File: config.mk
export PLATFORM = asap7
export DESIGN_NAME = reg_file_bank
export DESIGN_NICKNAME = d
export VERILOG_FILES = /design/src/rtl/reg_file_bank_pkg.sv /design/src/rtl/reg_file_clear_fsm.sv /design/src/rtl/reg_file_bank.sv
export SDC_FILE = /design/constraint.sdc
export NUM_CORES = 1
export LEC_CHECK = 0
export BUFFER_PORTS_ARGS = -buffer_cell BUFx2_ASAP7_75t_R
export CORE_MARGIN = 1
export CORE_UTILIZATION = 45
export CORNER = TC
export DETAILED_ROUTE_END_ITERATION = 6
export PLACE_DENSITY = 0.69
export SLEW_MARGIN = 20
export SYNTH_ARGS = -nofsm -noshare
export SYNTH_HDL_FRONTEND = slang
export SYNTH_HIERARCHICAL = 1
export SYNTH_MINIMUM_KEEP_SIZE = 0
export SYNTH_SLANG_ARGS = --single-unit
File: constraint.sdc
# times in ps, capacitances in fF
create_clock -name clk -period 525 [get_ports clk]
set_input_delay 26.25 -clock clk [delete_from_list [all_inputs] [get_ports clk]]
set_output_delay 26.25 -clock clk [all_outputs]
set_load 1 [all_outputs]
File: src/rtl/reg_file_bank_pkg.sv
// rtl/reg_file_bank_pkg.sv - shared definitions for the register bank
// Contents:
//   clr_state_e   clear-sweep FSM state encoding (ST_IDLE, ST_CLEAR)
//   DEF_DATA_W    default entry width in bits
//   DEF_DEPTH     default entry count
package reg_file_bank_pkg;

  typedef enum logic [0:0] {
    ST_IDLE  = 1'b0,
    ST_CLEAR = 1'b1
  } clr_state_e;

  localparam int DEF_DATA_W = 8;
  localparam int DEF_DEPTH  = 4;

endpackage

File: src/rtl/reg_file_clear_fsm.sv
// rtl/reg_file_clear_fsm.sv - clear sweep sequencer for reg_file_bank
// Walks every entry index once, issuing one zero-write per cycle.
// Ports:
//   clk, reset     clock, asynchronous active-low reset
//   clear_req      start a sweep (ignored while a sweep runs)
//   clear_busy     sweep in progress
//   clr_we         zero-write strobe for this cycle
//   clr_addr       entry index being zeroed this cycle
module reg_file_clear_fsm
  import reg_file_bank_pkg::*;
#(
  parameter  int DEPTH = DEF_DEPTH,
  localparam int AW    = $clog2(DEPTH)
) (
  input  logic          clk,
  input  logic          reset,
  input  logic          clear_req,
  output logic          clear_busy,
  output logic          clr_we,
  output logic [AW-1:0] clr_addr
);

  localparam logic [AW-1:0] LAST = AW'(DEPTH - 1);

  clr_state_e    state_q, state_d;
  logic [AW-1:0] counter_q, counter_d;

  always_ff @(posedge clk or negedge reset) begin
    if (!reset) begin
      state_q   <= ST_IDLE;
      counter_q <= '0;
    end else begin
      state_q   <= state_d;
      counter_q <= counter_d;
    end
  end

  always_comb begin
    state_d   = state_q;
    counter_d = counter_q;
    case (state_q)
      ST_IDLE: begin
        if (clear_req) begin
          state_d   = ST_CLEAR;
          counter_d = '0;
        end
      end
      ST_CLEAR: begin
        // Counter wraps to 0 after LAST, so it is already 0 back in IDLE.
        counter_d = counter_q + AW'(1);
        if (counter_q == LAST) begin
          state_d = ST_IDLE;
        end
      end
      default: begin
        state_d   = ST_IDLE;
        counter_d = '0;
      end
    endcase
  end

  assign clear_busy = (state_q == ST_CLEAR);
  assign clr_we     = clear_busy;
  assign clr_addr   = counter_q;

endmodule

File: src/rtl/reg_file_bank.sv
// rtl/reg_file_bank.sv - parametrised byte-masked register bank with clear sweep
// Optional feature macro: REG_FILE_BYPASS_EN (write-to-read forwarding).
// Ports:
//   clk, reset             clock, asynchronous active-low reset
//   wr_valid / wr_ready    write handshake; wr_ready low during a clear sweep
//   wr_addr, wr_data       write index and data
//   wr_be                  byte enables, bit i covers wr_data[8i+7:8i]
//   rd_addr_a, rd_addr_b   read indices
//   rd_data_a, rd_data_b   registered read data (1-cycle latency)
//   clear_req              start clear sweep
//   clear_busy             clear sweep in progress
//   all_regs               flat view, entry k at [k*DATA_W +: DATA_W]
module reg_file_bank
  import reg_file_bank_pkg::*;
#(
  parameter  int DATA_W = DEF_DATA_W,
  parameter  int DEPTH  = DEF_DEPTH,
  localparam int AW     = $clog2(DEPTH),
  localparam int BE_W   = DATA_W / 8
) (
  input  logic                    clk,
  input  logic                    reset,
  input  logic                    wr_valid,
  output logic                    wr_ready,
  input  logic [AW-1:0]           wr_addr,
  input  logic [DATA_W-1:0]       wr_data,
  input  logic [BE_W-1:0]         wr_be,
  input  logic [AW-1:0]           rd_addr_a,
  input  logic [AW-1:0]           rd_addr_b,
  output logic [DATA_W-1:0]       rd_data_a,
  output logic [DATA_W-1:0]       rd_data_b,
  input  logic                    clear_req,
  output logic                    clear_busy,
  output logic [DEPTH*DATA_W-1:0] all_regs
);

  logic [DATA_W-1:0] mem_q [DEPTH];
  logic [DATA_W-1:0] merged;
  logic [DATA_W-1:0] rd_next_a, rd_next_b;
  logic              wr_fire;
  logic              clr_we;
  logic [AW-1:0]     clr_addr;

  reg_file_clear_fsm #(
    .DEPTH(DEPTH)
  ) u_clear_fsm (
    .clk       (clk),
    .reset     (reset),
    .clear_req (clear_req),
    .clear_busy(clear_busy),
    .clr_we    (clr_we),
    .clr_addr  (clr_addr)
  );

  // Ready depends only on FSM state, so writers see no comb path from inputs.
  assign wr_ready = !clear_busy;
  assign wr_fire  = wr_valid && wr_ready;

  always_comb begin
    merged = mem_q[wr_addr];
    for (int b = 0; b < BE_W; b++) begin
      if (wr_be[b]) begin
        merged[8*b +: 8] = wr_data[8*b +: 8];
      end
    end
  end

  // Clear writes and accepted writes never coincide (wr_ready is low during
  // the sweep), so the priority order below is only a tidy default.
  for (genvar k = 0; k < DEPTH; k++) begin : g_entry
    always_ff @(posedge clk or negedge reset) begin
      if (!reset) begin
        mem_q[k] <= '0;
      end else if (clr_we && (clr_addr == AW'(k))) begin
        mem_q[k] <= '0;
      end else if (wr_fire && (wr_addr == AW'(k))) begin
        mem_q[k] <= merged;
      end
    end
    assign all_regs[k*DATA_W +: DATA_W] = mem_q[k];
  end

`ifdef REG_FILE_BYPASS_EN
  always_comb begin
    rd_next_a = mem_q[rd_addr_a];
    if (clr_we && (clr_addr == rd_addr_a)) begin
      rd_next_a = '0;
    end else if (wr_fire && (wr_addr == rd_addr_a)) begin
      rd_next_a = merged;
    end
  end

  always_comb begin
    rd_next_b = mem_q[rd_addr_b];
    if (clr_we && (clr_addr == rd_addr_b)) begin
      rd_next_b = '0;
    end else if (wr_fire && (wr_addr == rd_addr_b)) begin
      rd_next_b = merged;
    end
  end
`else
  assign rd_next_a = mem_q[rd_addr_a];
  assign rd_next_b = mem_q[rd_addr_b];
`endif

  always_ff @(posedge clk or negedge reset) begin
    if (!reset) begin
      rd_data_a <= '0;
      rd_data_b <= '0;
    end else begin
      rd_data_a <= rd_next_a;
      rd_data_b <= rd_next_b;
    end
  end

endmodule

==> results.md <==
* Fill cells at around 520
* Setup crit start: u_clear_fsm/clear_busy
* Total power per unit cell area at between 8000 and 9000 nW/µm²
* GPL Wtd Cong at 0.5263
* Critical path class: register to register
* Final Max Slew Viols at 0
* Synth area leaders: DFFASRHQNx1 (46%), AO21x1 (10%), AO32x1 (6.6%)
* Die W at around 12 µm
* Share of cells above drive strength 1 at 33.57%
* Antenna-violating nets left at 0
* Worst Setup Start Kind: register
* Largest net degree at the start of global routing at 52
* Drc violations at 0
* Clk root buf: BUFx2
* Post-route minimum period at around 260 ps
* Final period utilization at roughly half
* Top FF cell, synth: DFFASRHQNx1
* DR WL M4 at 130 µm
* Status: completed
* 1st-pass router iterations at 4
* #FFs+latches synth at 51
* Post-cts resize count at 0
* Io pins at 69
* Worst setup EP type: register
* Vias in the first global route at 2979
* Placed Area at 50.18 µm²
* Synth Warn # at 33
* Critical path peak fanout at 12
* Vias per cell at between 6 and 7
* Core Box Area at ~90 µm²
* Avg Inst Size Synth at 0.1350 µm²
* Final hold violations at 0
* Hpwl dp at 695.5 µm
* WL M3 at around 460 µm
* Initial Util at 46.52%
* Max_cap viols at 0
* IO Port Bufs at 68
* Placed cell count at 487
* Synth Instances at 313
* Die area at 136.6 µm²
* Comb pwr share at between 40% and 50%
* Clk Latency, worst-skew pair at 58 ps
* Synth cell types at 28
* Die Y at 11.69 µm
* Setup tns final at 0 ps
* Htree depth at 2
* WL M2 at 323 µm
* GRT Overall Usage at approximately 8.6%
* Fmax at 3.893 GHz
* RR Startpoint: u_clear_fsm/clear_busy
* P_sw at about 170 µW
* Grt ovf at 0
* ANT cells at 0
* Initial DRC count at between 100 and 150
* DRT Wirelength at 942 µm
* Synth async-reset ratio at 100.0%
* RSZ-0062 raised after global routing: false
* Post-synth top area cell: DFFASRHQNx1
* Clock share of power at 13.2%
* Internal power at roughly 250 µW
* Reg power frac at 39.1%
* Post-DR wirelength/cell at about 1.9 µm
* Final setup skew at 6.947 ps
* Post-Layout Cell Count at 499
* Netlist Area Pre-Place at 42.25 µm²
* Synth-to-layout area growth at 21.15%
* Slew Limit Headroom at 27.77%
* Peak supply drop at ~1900 µV
* CTS Buffer Depth at 2
* Setup violators final at 0
* CTS tree: built
* Hold WC Path Type: primary input to asynchronous set/reset pin
* Clock sinks at 51
* Final net count at 447
* First-pass GRT wire length at ~1500 µm
* Sequential share of the synthesized area at 45.76%
* Vias at 3272
* Post-synth top area share at 45.76%
* Slew @ Worst Pin at 231.1 ps
* Sw Ratio at 39.66%
* Critical Path AT at 297 ps
* Rows at 35
* Final Cell Area at about 50 µm²
* Flop2flop setup slack at between 200 and 300 ps
* CTS buffer count at 5
* Required @ worst endpoint at approximately 570 ps
* Clk slew on worst S/H paths at 46 ps
* Leakage power at 0.03551 µW
cell usage in the layout, fill, tap and decap left out, drive strengths merged, types with 8 or more instances in the layout:
cell type	netlist	final
DFFASRHQN	51	51
INV	61	62
OR2	8	8
AO21	50	50
BUF	13	79
NAND2	16	16
TIEHI	2	51
AND2	21	21
AO32	32	32
OA211	16	16
NOR2	21	21
AOI22	8	8
path summary, 6_finish.rpt:
| kind | end | cells after the start |
|---|---|---|
| worst max-delay path | all_regs[17] | 5 |
| worst min-delay path | all_regs[24] | 1 |
| worst max register to register | all_regs[17] | 5 |
| worst min register to register | u_clear_fsm/clr_addr[1] | 1 |
| max in group asynchronous | rd_data_b[5] | 1 |
| min in group clk | u_clear_fsm/clr_addr[0] | 4 |
power groups by stage:
stage / Clock (µW) / Combinational, µW / Sequential (µW)
global route: 59.6 / 213 / 167
global placement: 0 / 199 / 168
finish: 55.6 / 201 / 165
CTS: 56.7 / 203 / 165
floorplan: 0 / 145 / 164
detailed placement: 0 / 202 / 168
cell type report:
cell class / instances / area, µm² / share of cell area [%]
Tie cell: 51 / 2.231 / 4.358
Clock inverter: 1 / 0.1021 / 0.1994
Clock buffer: 7 / 0.6124 / 1.196
Sequential cell: 51 / 19.33 / 37.77
Inverter: 61 / 2.785 / 5.440
Multi-Input combinational cell: 186 / 18.84 / 36.80
Timing Repair Buffer: 72 / 5.249 / 10.25
Tap cell: 70 / 2.041 / 3.987
metal layers:
layer / up-vias / track usage (%) / share of wire (%)
M7: - / 0 / 0
M6: 0 / 0 / 0
M5: 0 / 2.282 / 3.5
M4: 39 / 2.528 / 14
M3: 249 / 16.96 / 48
M2: 1725 / 20.16 / 34
M1: 1259 / - / -
kinds of logic (layout without fill, tap and decap cells):
kind of cell	count (synthesis)	in the layout	share of synthesized area, %
AND/OR/NAND/NOR	78	78	17.18
buffers and inverters	74	141	9.455
other	2	51	0.2070
AO/OA/AOI/OAI	108	108	27.40
flip-flops	51	51	45.76
sequential cells by signal (all words and copies together), names as in the netlist:
signal,flops
all_regs,32
rd_data_a,8
rd_data_b,8
u_clear_fsm/clear_busy,1
u_clear_fsm/clr_addr,2
metrics by stage:
stage                     total power [µW]  setup WS [ps]  hold slack [ps]  utilization [%]
final                                421.8          268.1            3.537            56.36
after detailed placement             370.0          280.5            55.49            55.25
after CTS                            423.8          271.9            5.305            56.36
after global placement               366.9          286.4            55.35            55.25
after floorplan                      308.6          283.0            5.087                -
after global routing                 439.7          260.2            3.944            56.36
repair_timing:
| action | CTS | global route |
|---|---|---|
| setup buffers | 0 | 0 |
| hold buffers | 4 | 0 |
| endpoints found under the hold margin | 19 | 0 |
| endpoints found under the setup margin | 0 | 0 |
Yosys cell counts (2+ instances only):
cell type and n:
AO32x1 24, TIEHIx1 2, AO21x1 50, OR2x2 8, AND2x2 19, AND3x1 2
NOR2x1 18, NAND2x1 16, OR4x1 3, OR3x1 3, BUFx6f 3, BUFx2 9
AOI22x1 8, DFFASRHQNx1 51, AND2x4 2, INVx1 56, NOR2x2 3, INVx2 3
AO32x2 8, OA211x2 16, AND5x1 2
critical path, stage by stage, from the launching register on:
cell and delay, ps:
DFFASRHQNx1 77, INVx4 21, INVx1 16, OR3x1 20, AND5x1 68, AO32x1 33
Power figures use the tool's default switching activity.
